`src/rtl/route_reserve_arbiter_if.sv`:
```
// Route-reservation bus between the input-port control FSMs and the per-switch arbiter.
// Latency: none, wires only. The arbiter registers everything on its side.
// Backpressure: a request is held valid until a grant pulse comes back. Release is a single-cycle pulse.
//
// Signals:
//   routeReserveRequestValid [N]        bit i: input i has a pending request
//   routeReserveRequest      [N*RW]     field i: requested output index for input i
//   routeRelease             [N]        bit i: input i's tail flit has been forwarded
//   routeReserveStatus       [N]        bit i: one-cycle grant pulse to input i
//   sel                      [N*RW]     field o: input currently driving crossbar output o
//   selValid                 [N]        bit o: crossbar output o is locked and enabled
interface route_reserve_arbiter_if #(
    parameter int N             = 4,
    parameter int REQUEST_WIDTH = 2
);
    logic [N-1:0]               routeReserveRequestValid;
    logic [N*REQUEST_WIDTH-1:0] routeReserveRequest;
    logic [N-1:0]               routeRelease;
    logic [N-1:0]               routeReserveStatus;
    logic [N*REQUEST_WIDTH-1:0] sel;
    logic [N-1:0]               selValid;

    // Input-port side: raises requests and releases, consumes grants.
    modport master (
        output routeReserveRequestValid,
        output routeReserveRequest,
        output routeRelease,
        input  routeReserveStatus,
        input  sel,
        input  selValid
    );

    // Arbiter side.
    modport slave (
        input  routeReserveRequestValid,
        input  routeReserveRequest,
        input  routeRelease,
        output routeReserveStatus,
        output sel,
        output selValid
    );
endinterface

```
`src/rtl/route_reserve_arbiter.sv`:
```
// Per-output round-robin route reservation. Each output is locked to one input until that input releases it.
// Latency: a request sampled at edge t produces the grant pulse and selValid in cycle t+1.
// Backpressure: a losing or blocked request stays pending while its valid is held. A release frees the output one cycle before re-arbitration.
//
// Ports:
//   clk  - single clock domain
//   rst  - synchronous, active-high; drops every lock and resets all round-robin pointers
//   bus  - route_reserve_arbiter_if.slave: requests and releases in; grant pulses and crossbar select out
//
// REQUEST_WIDTH must be at least $clog2(N). A request field >= N matches no output, so it is never granted.
module route_reserve_arbiter #(
    parameter int N             = 4,
    parameter int REQUEST_WIDTH = 2
) (
    input  logic                  clk,
    input  logic                  rst,
    route_reserve_arbiter_if.slave bus
);
    localparam int RW = REQUEST_WIDTH;

    typedef logic [RW-1:0] idx_t;
    typedef enum logic {
        IDLE   = 1'b0,
        LOCKED = 1'b1
    } state_t;

    // Per-output state
    state_t          state_q [N];
    idx_t            owner_q [N];
    idx_t            ptr_q   [N];
    logic [N*RW-1:0] sel_q;
    logic [N-1:0]    status_q;

    // Combinational arbitration results
    logic [N-1:0]    cand [N];      // cand[o][i]: input i wants output o
    logic [N-1:0]    grant_vld;
    idx_t            grant_idx [N];
    logic [N-1:0]    release_hit;   // owner of output o pulsed its release
    logic [N-1:0]    status_nxt;

    // Candidate sets. An output index that does not exist never matches,
    // so out-of-range requests fall out here.
    always_comb begin
        for (int o = 0; o < N; o++) begin
            cand[o] = '0;
            for (int i = 0; i < N; i++) begin
                cand[o][i] = bus.routeReserveRequestValid[i] &&
                             (bus.routeReserveRequest[i*RW +: RW] == idx_t'(o));
            end
        end
    end

    // Round-robin pick, done in two passes over constant indices:
    // 1) the first candidate at or above ptr;
    // 2) otherwise, the first candidate from 0 (this wraps around below ptr).
    // Only IDLE outputs arbitrate. A LOCKED output ignores new requests,
    // including the winner's own request that is still high in the grant cycle.
    always_comb begin
        for (int o = 0; o < N; o++) begin
            grant_vld[o] = 1'b0;
            grant_idx[o] = '0;
            if (state_q[o] == IDLE) begin
                for (int i = 0; i < N; i++) begin
                    if (!grant_vld[o] && cand[o][i] && (idx_t'(i) >= ptr_q[o])) begin
                        grant_vld[o] = 1'b1;
                        grant_idx[o] = idx_t'(i);
                    end
                end
                for (int i = 0; i < N; i++) begin
                    if (!grant_vld[o] && cand[o][i]) begin
                        grant_vld[o] = 1'b1;
                        grant_idx[o] = idx_t'(i);
                    end
                end
            end
        end
    end

    // A release counts only when it comes from the registered owner.
    // Releases from other inputs are dropped.
    always_comb begin
        for (int o = 0; o < N; o++) begin
            release_hit[o] = 1'b0;
            for (int i = 0; i < N; i++) begin
                if ((owner_q[o] == idx_t'(i)) && bus.routeRelease[i]) begin
                    release_hit[o] = 1'b1;
                end
            end
        end
    end

    // Grant pulses, folded from per-output winners onto input bits. An input
    // names only one output, so at most one output can grant to it.
    always_comb begin
        status_nxt = '0;
        for (int i = 0; i < N; i++) begin
            for (int o = 0; o < N; o++) begin
                if (grant_vld[o] && (grant_idx[o] == idx_t'(i))) begin
                    status_nxt[i] = 1'b1;
                end
            end
        end
    end

    always_ff @(posedge clk) begin
        if (rst) begin
            for (int o = 0; o < N; o++) begin
                state_q[o] <= IDLE;
                owner_q[o] <= '0;
                ptr_q[o]   <= '0;
            end
            sel_q    <= '0;
            status_q <= '0;
        end else begin
            status_q <= status_nxt;
            for (int o = 0; o < N; o++) begin
                case (state_q[o])
                    IDLE: begin
                        if (grant_vld[o]) begin
                            state_q[o]          <= LOCKED;
                            owner_q[o]          <= grant_idx[o];
                            sel_q[o*RW +: RW]   <= grant_idx[o];
                            // The winner moves to lowest priority for this output.
                            ptr_q[o]            <= (grant_idx[o] == idx_t'(N-1)) ? '0
                                                   : grant_idx[o] + idx_t'(1);
                        end
                    end
                    LOCKED: begin
                        // A release takes priority over a pending request. The output
                        // spends one IDLE cycle before it can be granted again.
                        // sel keeps its last value.
                        if (release_hit[o]) begin
                            state_q[o] <= IDLE;
                        end
                    end
                endcase
            end
        end
    end

    always_comb begin
        for (int o = 0; o < N; o++) begin
            bus.selValid[o] = (state_q[o] == LOCKED);
        end
    end

    assign bus.sel                = sel_q;
    assign bus.routeReserveStatus = status_q;

endmodule

```
`src/flat_wrapper.sv`:
```
// flat-port wrapper written by rule: the top's interface ports become plain ports
module route_reserve_arbiter_flat 
#(
    parameter int N             = 4,
    parameter int REQUEST_WIDTH = 2
)
  (clk, rst, bus_routeReserveRequestValid, bus_routeReserveRequest, bus_routeRelease, bus_routeReserveStatus, bus_sel, bus_selValid);
  route_reserve_arbiter_if #(.N(N), .REQUEST_WIDTH(REQUEST_WIDTH)) bus_i ();
  input  logic clk;
  input  logic rst;
  input wire logic [$bits(bus_i.routeReserveRequestValid)-1:0] bus_routeReserveRequestValid;
  input wire logic [$bits(bus_i.routeReserveRequest)-1:0] bus_routeReserveRequest;
  input wire logic [$bits(bus_i.routeRelease)-1:0] bus_routeRelease;
  output wire logic [$bits(bus_i.routeReserveStatus)-1:0] bus_routeReserveStatus;
  output wire logic [$bits(bus_i.sel)-1:0] bus_sel;
  output wire logic [$bits(bus_i.selValid)-1:0] bus_selValid;
  assign bus_i.routeReserveRequestValid = bus_routeReserveRequestValid;
  assign bus_i.routeReserveRequest = bus_routeReserveRequest;
  assign bus_i.routeRelease = bus_routeRelease;
  assign bus_routeReserveStatus = bus_i.routeReserveStatus;
  assign bus_sel = bus_i.sel;
  assign bus_selValid = bus_i.selValid;
  route_reserve_arbiter #(.N(N), .REQUEST_WIDTH(REQUEST_WIDTH)) u_core (.clk(clk), .rst(rst), .bus(bus_i));
endmodule
```
`config.mk`:
```
export PLATFORM = ihp-sg13g2
export DESIGN_NAME = route_reserve_arbiter_flat
export DESIGN_NICKNAME = d
export VERILOG_FILES = /design/src/rtl/route_reserve_arbiter_if.sv /design/src/rtl/route_reserve_arbiter.sv /design/src/flat_wrapper.sv
export SDC_FILE = /design/constraint.sdc
export NUM_CORES = 1
export LEC_CHECK = 0
export ABC_AREA = 1
export ABC_CLOCK_PERIOD_IN_PS = 1200
export BUFFER_PORTS_ARGS = -buffer_cell sg13g2_buf_2
export CAP_MARGIN = 20
export CORE_ASPECT_RATIO = 1.1
export CORE_MARGIN = 22
export CORE_UTILIZATION = 26
export CTS_BUF_LIST = sg13g2_buf_8
export DETAILED_ROUTE_END_ITERATION = 8
export GPL_ROUTABILITY_DRIVEN = 1
export PLACE_DENSITY = 0.44
export SYNTH_ARGS = -nofsm -noshare
export SYNTH_HDL_FRONTEND = slang
export SYNTH_SLANG_ARGS = --single-unit
export TNS_END_PERCENT = 50
```
`constraint.sdc`:
```
create_clock -name clk -period 1.2 [get_ports clk]
set_input_delay 0.24 -clock clk [delete_from_list [all_inputs] [get_ports clk]]
set_output_delay 0.24 -clock clk [all_outputs]
set_load 0.05 [all_outputs]
```
; Word-level counts from Yosys, hierarchy flattened
; Memory sizes are Yosys's and may differ from the RTL's.
; Cells that the tools add are included.
[classes]
n_lt_le_gt_ge = 12
bitwise = 20
multipliers = 0
n_shift = 0
div_mod_pow = 0
eq_ne = 36
n_mux = 182
reduce_logical = 132
add_sub_neg = 4
[ops]
columns = operator, count
row1 = 2-to-1 mux 1 bit, 142
row2 = logical AND 1 bit, 88
row3 = 2-to-1 mux 2 bit, 40
row4 = "== test 2 bit, second input constant", 24
row5 = logical NOT 1 bit, 28
row6 = "== test 2 x 1 -> 1 bit, second input constant", 12
row7 = logical NOT 2 bit, 12
row8 = "greater-or-equal comparator 1 x 2 -> 1 bit, first input constant", 8
row9 = OR 1 bit, 16
row10 = "adder 2 x 1 -> 2 bit, second input constant", 4
row11 = "greater-or-equal comparator 2 bit, first input constant", 4
row12 = AND reduction 2 bit, 4
row13 = NOT 1 bit, 4
[totals]
latch_bits = 0
reg_bits = 12
input_bits = 18
n_memories = 3
word_cells = 394
romBits = 0
mem_bits_rw = 20
out_inout_bits = 16
[memory_table]
columns = memory, words, word_bits, rd, rd_ports_with_merged_regs, wr, line_no
row1 = u_core.owner_q, 4, 2, 4, 0, 4, route_reserve_arbiter.sv:29  ; idx_t owner_q [N];
row2 = u_core.ptr_q, 4, 2, 4, 0, 4, route_reserve_arbiter.sv:30  ; idx_t ptr_q [N];
row3 = u_core.state_q, 4, 1, 4, 0, 4, route_reserve_arbiter.sv:28  ; state_t state_q [N];

; Depth between registers and ports, before layout
; Gate-level depths: netlist of the first run.
[logic_depth]
ltp_word = 41
mapped_depth = 13
mapped_depth_nobuf = 13

; Least setup slack after synthesis of the first run
; Ideal clock, no wire load.
[synth_timing]
path_kind = input to register
start = input port bus_routeReserveRequest[3]
end = memory u_core.ptr_q[0][0] (netlist name)
arrival_ps = 985
slack_ps = 85
required_ps = 1071
n_path_buf = 0
setup_ps = 129
stages = 10
cell_sequence = inv_4 nand3_1 nor2_2 nor2_2 and2_1 nand2_2 o21ai_1 nor2_2 nand2_1 o21ai_1
[synth_lines]
columns = item, line_no
row1 = start: declaration, flat_wrapper.sv:12  ; input wire logic [$bits(bus_i.routeReserveRequest)-1:0] bus_routeReserveRequest;
row2 = end: declaration, route_reserve_arbiter.sv:30

==> results of run 1 <==
==> layout by cell type, fill, tap and decap left out, drive strengths merged, types with 7 or more instances in the layout <==
cell type	n
a21oi	18
inv	52
buf	123
nor2	38
nor3	9
nand2	82
nand3	18
dfrbpq	32
tiehi	32
nand3b	7
o21ai	28
==> where the power goes <==
group	switching, µW	internal [µW]	total [µW]
sequential	48.9	1610	1660
clock	310	549	859
combinational	454	271	725
==> worst register-to-register path: stages (launching register included) <==
cell	delay, ns
sg13g2_dfrbpq_2	0.20
sg13g2_nand2_2	0.07
sg13g2_a21oi_2	0.08
sg13g2_buf_1	0.08
sg13g2_nand3_1	0.12
sg13g2_a21oi_1	0.13
sg13g2_buf_1	0.11
sg13g2_nand2_2	0.08
sg13g2_a21oi_2	0.07
sg13g2_nand2b_1	0.08
==> stage by stage <==
stage | hold slack, ns | cells | setup WS, ns | power [µW] | setup TNS [ns]
after global placement | 0.288 | 435 | -0.191 | 2330 | -3.19
after global routing | 0.243 | 456 | -0.0280 | 3400 | -0.160
after CTS | 0.238 | 445 | 0.00812 | 3210 | 0
final | 0.241 | 456 | 0.0569 | 3240 | 0
after floorplan | 0.278 | 339 | 0.0854 | 2070 | 0
after detailed placement | 0.292 | 435 | -0.187 | 2330 | -3.26
==> per-layer routing <==
metal   GRT usage [%]  up-vias
Metal4         0.0858        0
Metal5              0        -
Metal2           11.8      899
Metal3           7.00       24
Metal1              -     1272
==> registers in the layout, indices dropped and copies added, names as in the netlist <==
signal,cells
u_core.ptr_q,8
u_core.bus.routeReserveStatus,4
u_core.state_q,4
u_core.owner_q,8
u_core.bus.sel,8
==> kinds of logic after synthesis <==
family                 share of synthesized area (%)
AOI/OAI and AO/OA                               12.3
DFF                                             41.3
other                                          0.191
buffers and inverters                           8.99
and+or+nand+nor                                 37.2
==> cell type report <==
class | count | share of cell area (%)
Clock buffer | 9 | 4.00
Inverter | 52 | 5.64
Multi-Input combinational cell | 217 | 38.9
Sequential cell | 32 | 29.7
Tie cell | 32 | 4.38
Timing Repair Buffer | 114 | 17.4
==> final timing paths <==
check,start,end,slack [ns],cells after the start
max,bus_routeReserveRequestValid[3],u_core.ptr_q[2][1],0.06,13
min,rst,u_core.bus.routeReserveStatus[3],0.24,2
max reg2reg,u_core.ptr_q[3][1],u_core.ptr_q[3][1],0.09,9
min reg2reg,u_core.bus.sel[2],u_core.bus.sel[2],0.30,2
==> repair_timing <==
item / in CTS / in global routing
endpoints found under the setup margin: 5 / 30
setup buffers: 1 / 11
hold buffers: 0 / 0
gates resized for setup: 0 / 49
pin swaps: 2 / 16
==> flow_results.org, run 1 <==
** STA
- Fmax :: 0.875 GHz
- Unrepaired setup endpoints after global routing :: yes
- Final critical-path share of the clock period :: 95.3%
- The number of pins with negative max-slew slack in the final report came to 0.
- For the final database, setup skew stands at around 0.0043 ns.
- Final setup violation count :: 0
- Worst slew slack as a fraction of its limit :: between 90% and 100%
- The max-fanout violation count is 0.
- For the pin with the worst max-slew slack, the measured transition is 0.161 ns.
- Final hold viol count :: 0
- Final critical delay including setup and external delays :: between 1 and 1.5 ns

** Floorplan
- Total Die Area :: between 20000 and 30000 µm²
- The flow inserted 0 tap cells.
- The core region is between 10000 and 15000 µm².
- The die is around 160 µm wide.
- Initial core utilization :: about a quarter
- Height of the die :: roughly 170 µm
- 34 I/O pins were placed.
- Rows :: 33

** GRT
- Maximum number of pins on one net before global-route repair :: 9
- Wire length of the first global-routing pass :: about 14 mm
- The number of global-route vias before repair came to between 2000 and 2500.
- Global-route congestion overflow total :: 0
- Initial antenna violation count :: 0
- Global routing used about 4.6% of the available tracks across all layers.

** Layout
- Once layout is complete, the utilization of the core stands at approximately 37%.
- Nets :: about 480
- Ratio of cells with drive above 1 in the final layout :: roughly 28%
- Fin area :: roughly 5300 µm²
- Count of inserted antenna diode cells :: 0
- Registers take between 1500 and 2000 µm².
- Count of filler cells inserted in the layout :: between 900 and 1000
- Compared with the post-synthesis result, the final layout area differs by 39.8%.
- Total area of multi-input combinational cells :: 2060 µm²

** Route
- In the detailed route, the total length drawn on Metal3 is 3.51 mm.
- The first detailed-routing pass took 4 iterations.
- Total Metal4 wirelength after detailed routing :: approximately 120 µm
- ANT nets after route :: 0
- Using the TritonRoute via totals, the vias-per-cell ratio works out to 4.81.
- DRT Metal2 WL :: 5.11 mm
- Number of design rule violations left after detail routing :: 0
- After detailed routing, the average wire length per cell comes to approximately 19 µm.
- Highest metal used :: Metal4
- Wires add up to just under 9 mm.
- The routed layout has about 2200 vias.
- The first routing iteration left 82 violations.

** Critical path
- Crit path max-delay cell type :: sg13g2_nor3_2
- STA puts the critical path data arrival time at approximately 1.2 ns.
- Cell Chain, Critical Path :: buf_2 -> inv_2 -> buf_1 -> nor3_2 -> inv_1 -> a21oi_1 -> o21ai_1 -> buf_1 -> a21oi_2 -> nand2_2 -> nand2_1 -> nand2_1 -> nand2_1
- Worst EP required :: approximately 1.3 ns
- Crit start category :: input pin
- Type of the setup path with the least slack :: in -> reg
- Crit path buf inv count :: 5
- CP dominant cell by count :: sg13g2_nand2_1
- Cell class contributing the biggest share of worst-path delay :: buffers and inverters
- Delay of the slowest cell on the worst path :: roughly 0.14 ns
- Crit. End Element :: register
- In this run the worst path has a maximum fanout of 4.

** Logic synthesis
- Synthesis-stage register bit count :: 32
- Yosys Warn Count :: 1
- Summing every instance area after synthesis gives roughly 3800 µm².
- In the post-synthesis netlist, the biggest area contributors are sg13g2_dfrbpq_1 41%, sg13g2_nand2_1 14%, sg13g2_inv_1 6.7%.
- A synthesized cell averages approximately 12 µm².
- Ranking of synthesized cells by instance count :: 73 x sg13g2_nand2_1, 47 x sg13g2_inv_1, 32 x sg13g2_dfrbpq_1
- The synthesized netlist contains 23 unique library cells.
- The share of the Yosys chip area taken by registers is 41.3%.
- For this run, the leading register cell type out of synthesis is sg13g2_dfrbpq_1.
- The biggest area contributor in the post-synthesis netlist is sg13g2_dfrbpq_1.
- Share of the synthesized area in the top cell type :: 41.3%
- Gate count after technology mapping :: ~300
- The most common cell in the synthesized netlist is sg13g2_nand2_1.

** Placement
- Placed inst area :: around 4800 µm²
- GP Congestion :: between 0.4 and 0.5
- The wire-length estimate of the detail-placed layout is approximately 7.3 mm.
- Port Buffers :: 33

** Clock tree
- Clock edge transition at the registers on the reported setup and hold paths :: roughly 0.030 ns
- The clock net in this run drives a total of 32 sinks.
- The clock tree synthesis step divided the H-tree into 3 levels.
- Number of CTS-inserted buffers :: 9
- In this run the deepest clock path goes through 2 buffers.
- CTS tree :: built
- Clock insertion delay at the later pin of the skew report :: roughly 0.17 ns
- Root Driver :: sg13g2_buf_8

** Pwr
- Total power per unit cell area :: around 610 nW/µm²
- Peak supply drop :: roughly 5100 µV
- Static leakage :: about 0.58 µW

** Hold path
- Hold/Removal Path Class :: in -> reg

** Run
- MaxCap Viol Count :: 0

** Outcome
- The flow ran to the end, and the final reports show no timing, DRC or antenna violations.
No activity file was read; power rests on OpenSTA's default activity.
==> inputs of run 2 (changes only) <==
--- a/config.mk
+++ b/config.mk
@@ -5,16 +5,16 @@
 export SDC_FILE = /design/constraint.sdc
 export NUM_CORES = 1
 export LEC_CHECK = 0
-export ABC_AREA = 1
 export ABC_CLOCK_PERIOD_IN_PS = 1200
 export BUFFER_PORTS_ARGS = -buffer_cell sg13g2_buf_2
 export CAP_MARGIN = 20
 export CORE_ASPECT_RATIO = 1.1
-export CORE_MARGIN = 22
+export CORE_MARGIN = 20
 export CORE_UTILIZATION = 26
 export CTS_BUF_LIST = sg13g2_buf_8
 export DETAILED_ROUTE_END_ITERATION = 8
 export GPL_ROUTABILITY_DRIVEN = 1
+export MAX_ROUTING_LAYER = Metal4
 export PLACE_DENSITY = 0.44
 export SYNTH_ARGS = -nofsm -noshare
 export SYNTH_HDL_FRONTEND = slang
==> run 2 against run 1 <==
Register-to-register slack about the same. Synthesized cell count decreased by 17%. Routed wire length up 5.8%. Die area is 4.2% lower. Worst setup slack gained 0.0067 ns. Combinational power down 21%. Largest cell class unchanged. Largest power group unchanged.
==> flow_results.org, run 2 <==
** Outcome
- The run finished with clean final reports.

** Route
- The pre-antenna-repair detailed-routing pass consisted of 4 iterations.
- Dividing the detail-routed wire length by the instance count gives 22.8 µm.
- Vias after detailed routing :: 2254
- Metal3 routed WL :: approximately 4.4 mm
- Number of design rule violations left after detail routing :: 0
- Mean number of vias per cell :: 5.55
- Total Metal4 wirelength after detailed routing :: between 70 and 80 µm
- The detail route stage leaves a number of antenna-violating nets equal to 0.
- DRT Metal2 WL :: between 4 and 5 mm
- Initial drt markers :: about 70
- Final routed wirelength across all metal layers :: 9.25 mm

** Logic synthesis
- By count the netlist is led by 35 x sg13g2_a21oi_1, 32 x sg13g2_dfrbpq_1, 21 x sg13g2_nor2_1, 21 x sg13g2_o21ai_1, 17 x sg13g2_a22oi_1.
- Counting every instance in the synthesized netlist gives 257.
- After synthesis, the netlist uses 34 different library cells.
- Synthesis-stage register bit count :: 32
- Most numerous cell in the Yosys netlist :: sg13g2_a21oi_1
- The most used flip-flop cell after synthesis is sg13g2_dfrbpq_1.
- Top cells by area, synth :: sg13g2_dfrbpq_1 41%, sg13g2_a21oi_1 8.3%, sg13g2_o21ai_1 5.0%
- The largest total area in the synthesized netlist belongs to sg13g2_dfrbpq_1.
- Summing every instance area after synthesis gives around 3800 µm².
- In this run the mean area of a mapped cell was roughly 15 µm².
- For this run, the number of Yosys warnings is 1.
- Of the post-synthesis cell area, the dominant cell type holds between 40% and 50%.
- Fraction of the yosys area taken by sequential cells :: 41.0%

** GRT
- Total global routing track utilization :: between 6 and 7%
- Layer carrying the most global-route usage :: Metal2
- Initial antenna violation count :: 0
- For this run, global-route usage on Metal3 was measured as about 8.5%.
- GRT Metal2 Usage :: a little under an eighth
- Number of global-route vias before repair :: about 2400
- Entering global routing, the biggest net connects 9 pins.
- Wire length of the first global-routing pass :: about 14 mm
- Global routing Metal4 resource utilization :: 0%
- The total overflow left after global routing is 0.

** STA
- At the pin with the least slew margin, the transition time is between 0.2 and 0.25 ns.
- Between clock sinks in the finished design, the worst skew comes to roughly 0.0027 ns.
- The number of pins with negative max-slew slack in the final report was 0.
- Fmax :: just under 0.9 GHz
- After layout, the worst path uses between 90% and 100% of the clock period.
- Pins over their fanout limit :: 0
- After layout, the worst setup slack is between 0.06 and 0.07 ns.
- The worst path needs about 1.1 ns of the cycle, external delays included.
- The number of hold violations in the final report came to 0.
- Worst Hold Margin :: about 0.27 ns
- In this run the tightest slew margin relative to its limit is 91.9%.
- Setup violations remaining at the end of the flow were counted as 0.

** Layout
- Count of inserted antenna diode cells :: 0
- In the layout the commonest cells are 67 x sg13g2_buf_1, 42 x sg13g2_buf_2, 33 x sg13g2_a21oi_1.
- After the last flow step, the layout net total stands at 426.
- Compared with the post-synthesis result, the final layout area differs by 37.7%.
- Fin area :: between 5000 and 6000 µm²
- After filler insertion, the fill cell instance count of the layout stands at around 950.
- Leaving out fill and tap cells, the most frequent cell in the layout is sg13g2_buf_1.
- Ratio of cells with drive above 1 in the final layout :: between 15 and 20%

** Critical path
- Flop-to-flop setup slack :: ~0.080 ns
- Crit. End Element :: register
- Worst endpoint data arrival time :: 1.18 ns
- The startpoint identified for the worst register-to-register timing path is u_core.ptr_q[3][1].
- Launching instance or port of the critical path :: bus_routeReserveRequest[4]
- Largest fanout of any net on the critical path :: 6
- Cell Chain, Critical Path :: buf_2 -> buf_4 -> nand3b_1 -> buf_4 -> buf_1 -> nor2b_1 -> a21o_1 -> buf_2 -> nand2_1 -> a22oi_1 -> a21oi_2
- In this run the critical register-to-register path is captured at u_core.bus.routeReserveStatus[2].
- Delay of the slowest cell on the worst path :: 0.12 ns
- Worst EP required :: approximately 1.2 ns
- For the worst flop-to-flop path, the logic depth is 7.
- The critical path runs through a total of 11 cells.
- STA classifies the critical path startpoint as an input pin.
- Critical path capture point :: u_core.bus.routeReserveStatus[1]
- Grouping stages by cell kind, the critical path spends the most delay in buffers and inverters.
- The critical path contains buffers and inverters numbering 5 combined.
- The critical path in this run is classified as in -> reg.
- Crit path max-delay cell type :: sg13g2_a21o_1

** Floorplan
- The die covers about 26000 µm².
- Taps Inserted :: 0
- Initial core utilization :: 27.4%
- # IOs :: 34
- Height of the die :: between 150 and 200 µm
- Rows :: 32
- DIE WIDTH :: around 160 µm
- Total core area :: around 14000 µm²

** Hold path
- Hold/Removal Path Class :: in -> reg

** Clock tree
- The tree built by TritonCTS fans out to 32 sinks.
- CTS tree :: built
- The clock passes through at most 2 buffers.
- Clock insertion delay at the later pin of the skew report :: ~0.17 ns
- Number of buffers inserted by hold repair at cts :: 0
- Root Driver :: sg13g2_buf_8
- The number of clock buffers added by TritonCTS is 9.
- H-tree depth :: 3
- After clock tree synthesis, the clock-pin slew on the worst setup and hold paths is ~0.03 ns.

** Placement
- Port Buffers :: 33
- The congestion estimate from routability-driven global placement came to slightly above 0.6.
- Summing all placed instances gives a cell area of 4840 µm².
- Timing analysis after detailed placement gives a worst setup slack of -0.176 ns.
- Detailed placement finished with a half-perimeter wire length of around 7.4 mm.

** Run
- MaxCap Viol Count :: 0

** Pwr
- Static leakage :: 0.557 µW
- Across the VDD grid, the largest voltage drop is 4940 µV.
- Total power per unit cell area :: 576 nW/µm²
## run 2: changes by cell type after synthesis, sizes merged, moves of 7 or more
cell	previous run	this run
a21o	0	8
nand3	18	7
a22oi	0	17
nor2	38	21
nand2	82	17
inv	52	13
a21oi	18	36
o21ai	28	21
## run 2: area by class of cell
| cell class | count | area, µm² | area share [%] |
|---|---|---|---|
| tie | 32 | 232 | 4.41 |
| multi-input combinational | 200 | 2120 | 40.4 |
| clock buffer | 9 | 212 | 4.03 |
| inverter | 13 | 74.4 | 1.41 |
| timing repair buffer | 120 | 1050 | 20.0 |
| sequential | 32 | 1570 | 29.8 |
## run 2: what timing repair did
| action | 4_1_cts | 5_1_grt |
|---|---|---|
| endpoints found under the setup margin | 1 | 22 |
| pin swaps | 3 | 14 |
| resized for setup | 1 | 21 |
| setup buffers | 3 | 12 |
## run 2: layer usage
layer | vias to the layer above | part of all wire [%]
Metal1 | 1225 | -
Metal2 | 1009 | 52
Metal3 | 20 | 47
Metal4 | 0 | 0.84
Metal5 | - | 0
## run 2: cells by family (layout without fill, tap and decap cells)
family,count (synthesis),in the layout,synth area share (%)
mux,6,6,4.93
flops,32,32,41.0
compound gates,84,84,21.9
simple gates,106,106,26.0
other cells,1,32,0.190
xor+xnor,4,4,1.52
buf+inv,24,142,4.46
## run 2: how the worst min path moves through the flow
stage                    startpoint                               end  slack (ns)  depth (start not counted)
2_1_floorplan  u_core.owner_q[0][1]              u_core.owner_q[0][1]        0.29                          2
3_3_place_gp      u_core.bus.sel[5]                 u_core.bus.sel[5]        0.29                          2
3_5_place_dp      u_core.bus.sel[5]                 u_core.bus.sel[5]        0.30                          2
4_1_cts                         rst  u_core.bus.routeReserveStatus[0]        0.26                          2
5_1_grt                         rst  u_core.bus.routeReserveStatus[0]        0.28                          2
6_report                        rst  u_core.bus.routeReserveStatus[0]        0.27                          2
## run 2: through the flow
| step | instances | power, µW | TNS (ns) | util, % |
|---|---|---|---|---|
| 2_1_floorplan | 288 | 1950 | 0 | - |
| 3_3_place_gp | 385 | 2160 | -2.92 | 34.7 |
| 3_5_place_dp | 385 | 2160 | -3.00 | 34.7 |
| 4_1_cts | 397 | 3020 | 0 | 36.4 |
| 5_1_grt | 406 | 3160 | -0.00659 | 37.8 |
| 6_report | 406 | 3030 | 0 | 37.8 |
## run 2: worst register-to-register path: stages (launching register included)
cell             delay (ns)
sg13g2_dfrbpq_1        0.22
sg13g2_nand4_1         0.19
sg13g2_nor2_1          0.09
sg13g2_a221oi_1        0.07
sg13g2_buf_1           0.13
sg13g2_nor2_1          0.12
sg13g2_a22oi_1         0.10
sg13g2_a21oi_1         0.08
## run 2: power breakdown
part	internal, µW	switching (µW)	total (µW)
logic	246	331	576
clock network	549	302	851
registers	1560	46.9	1600
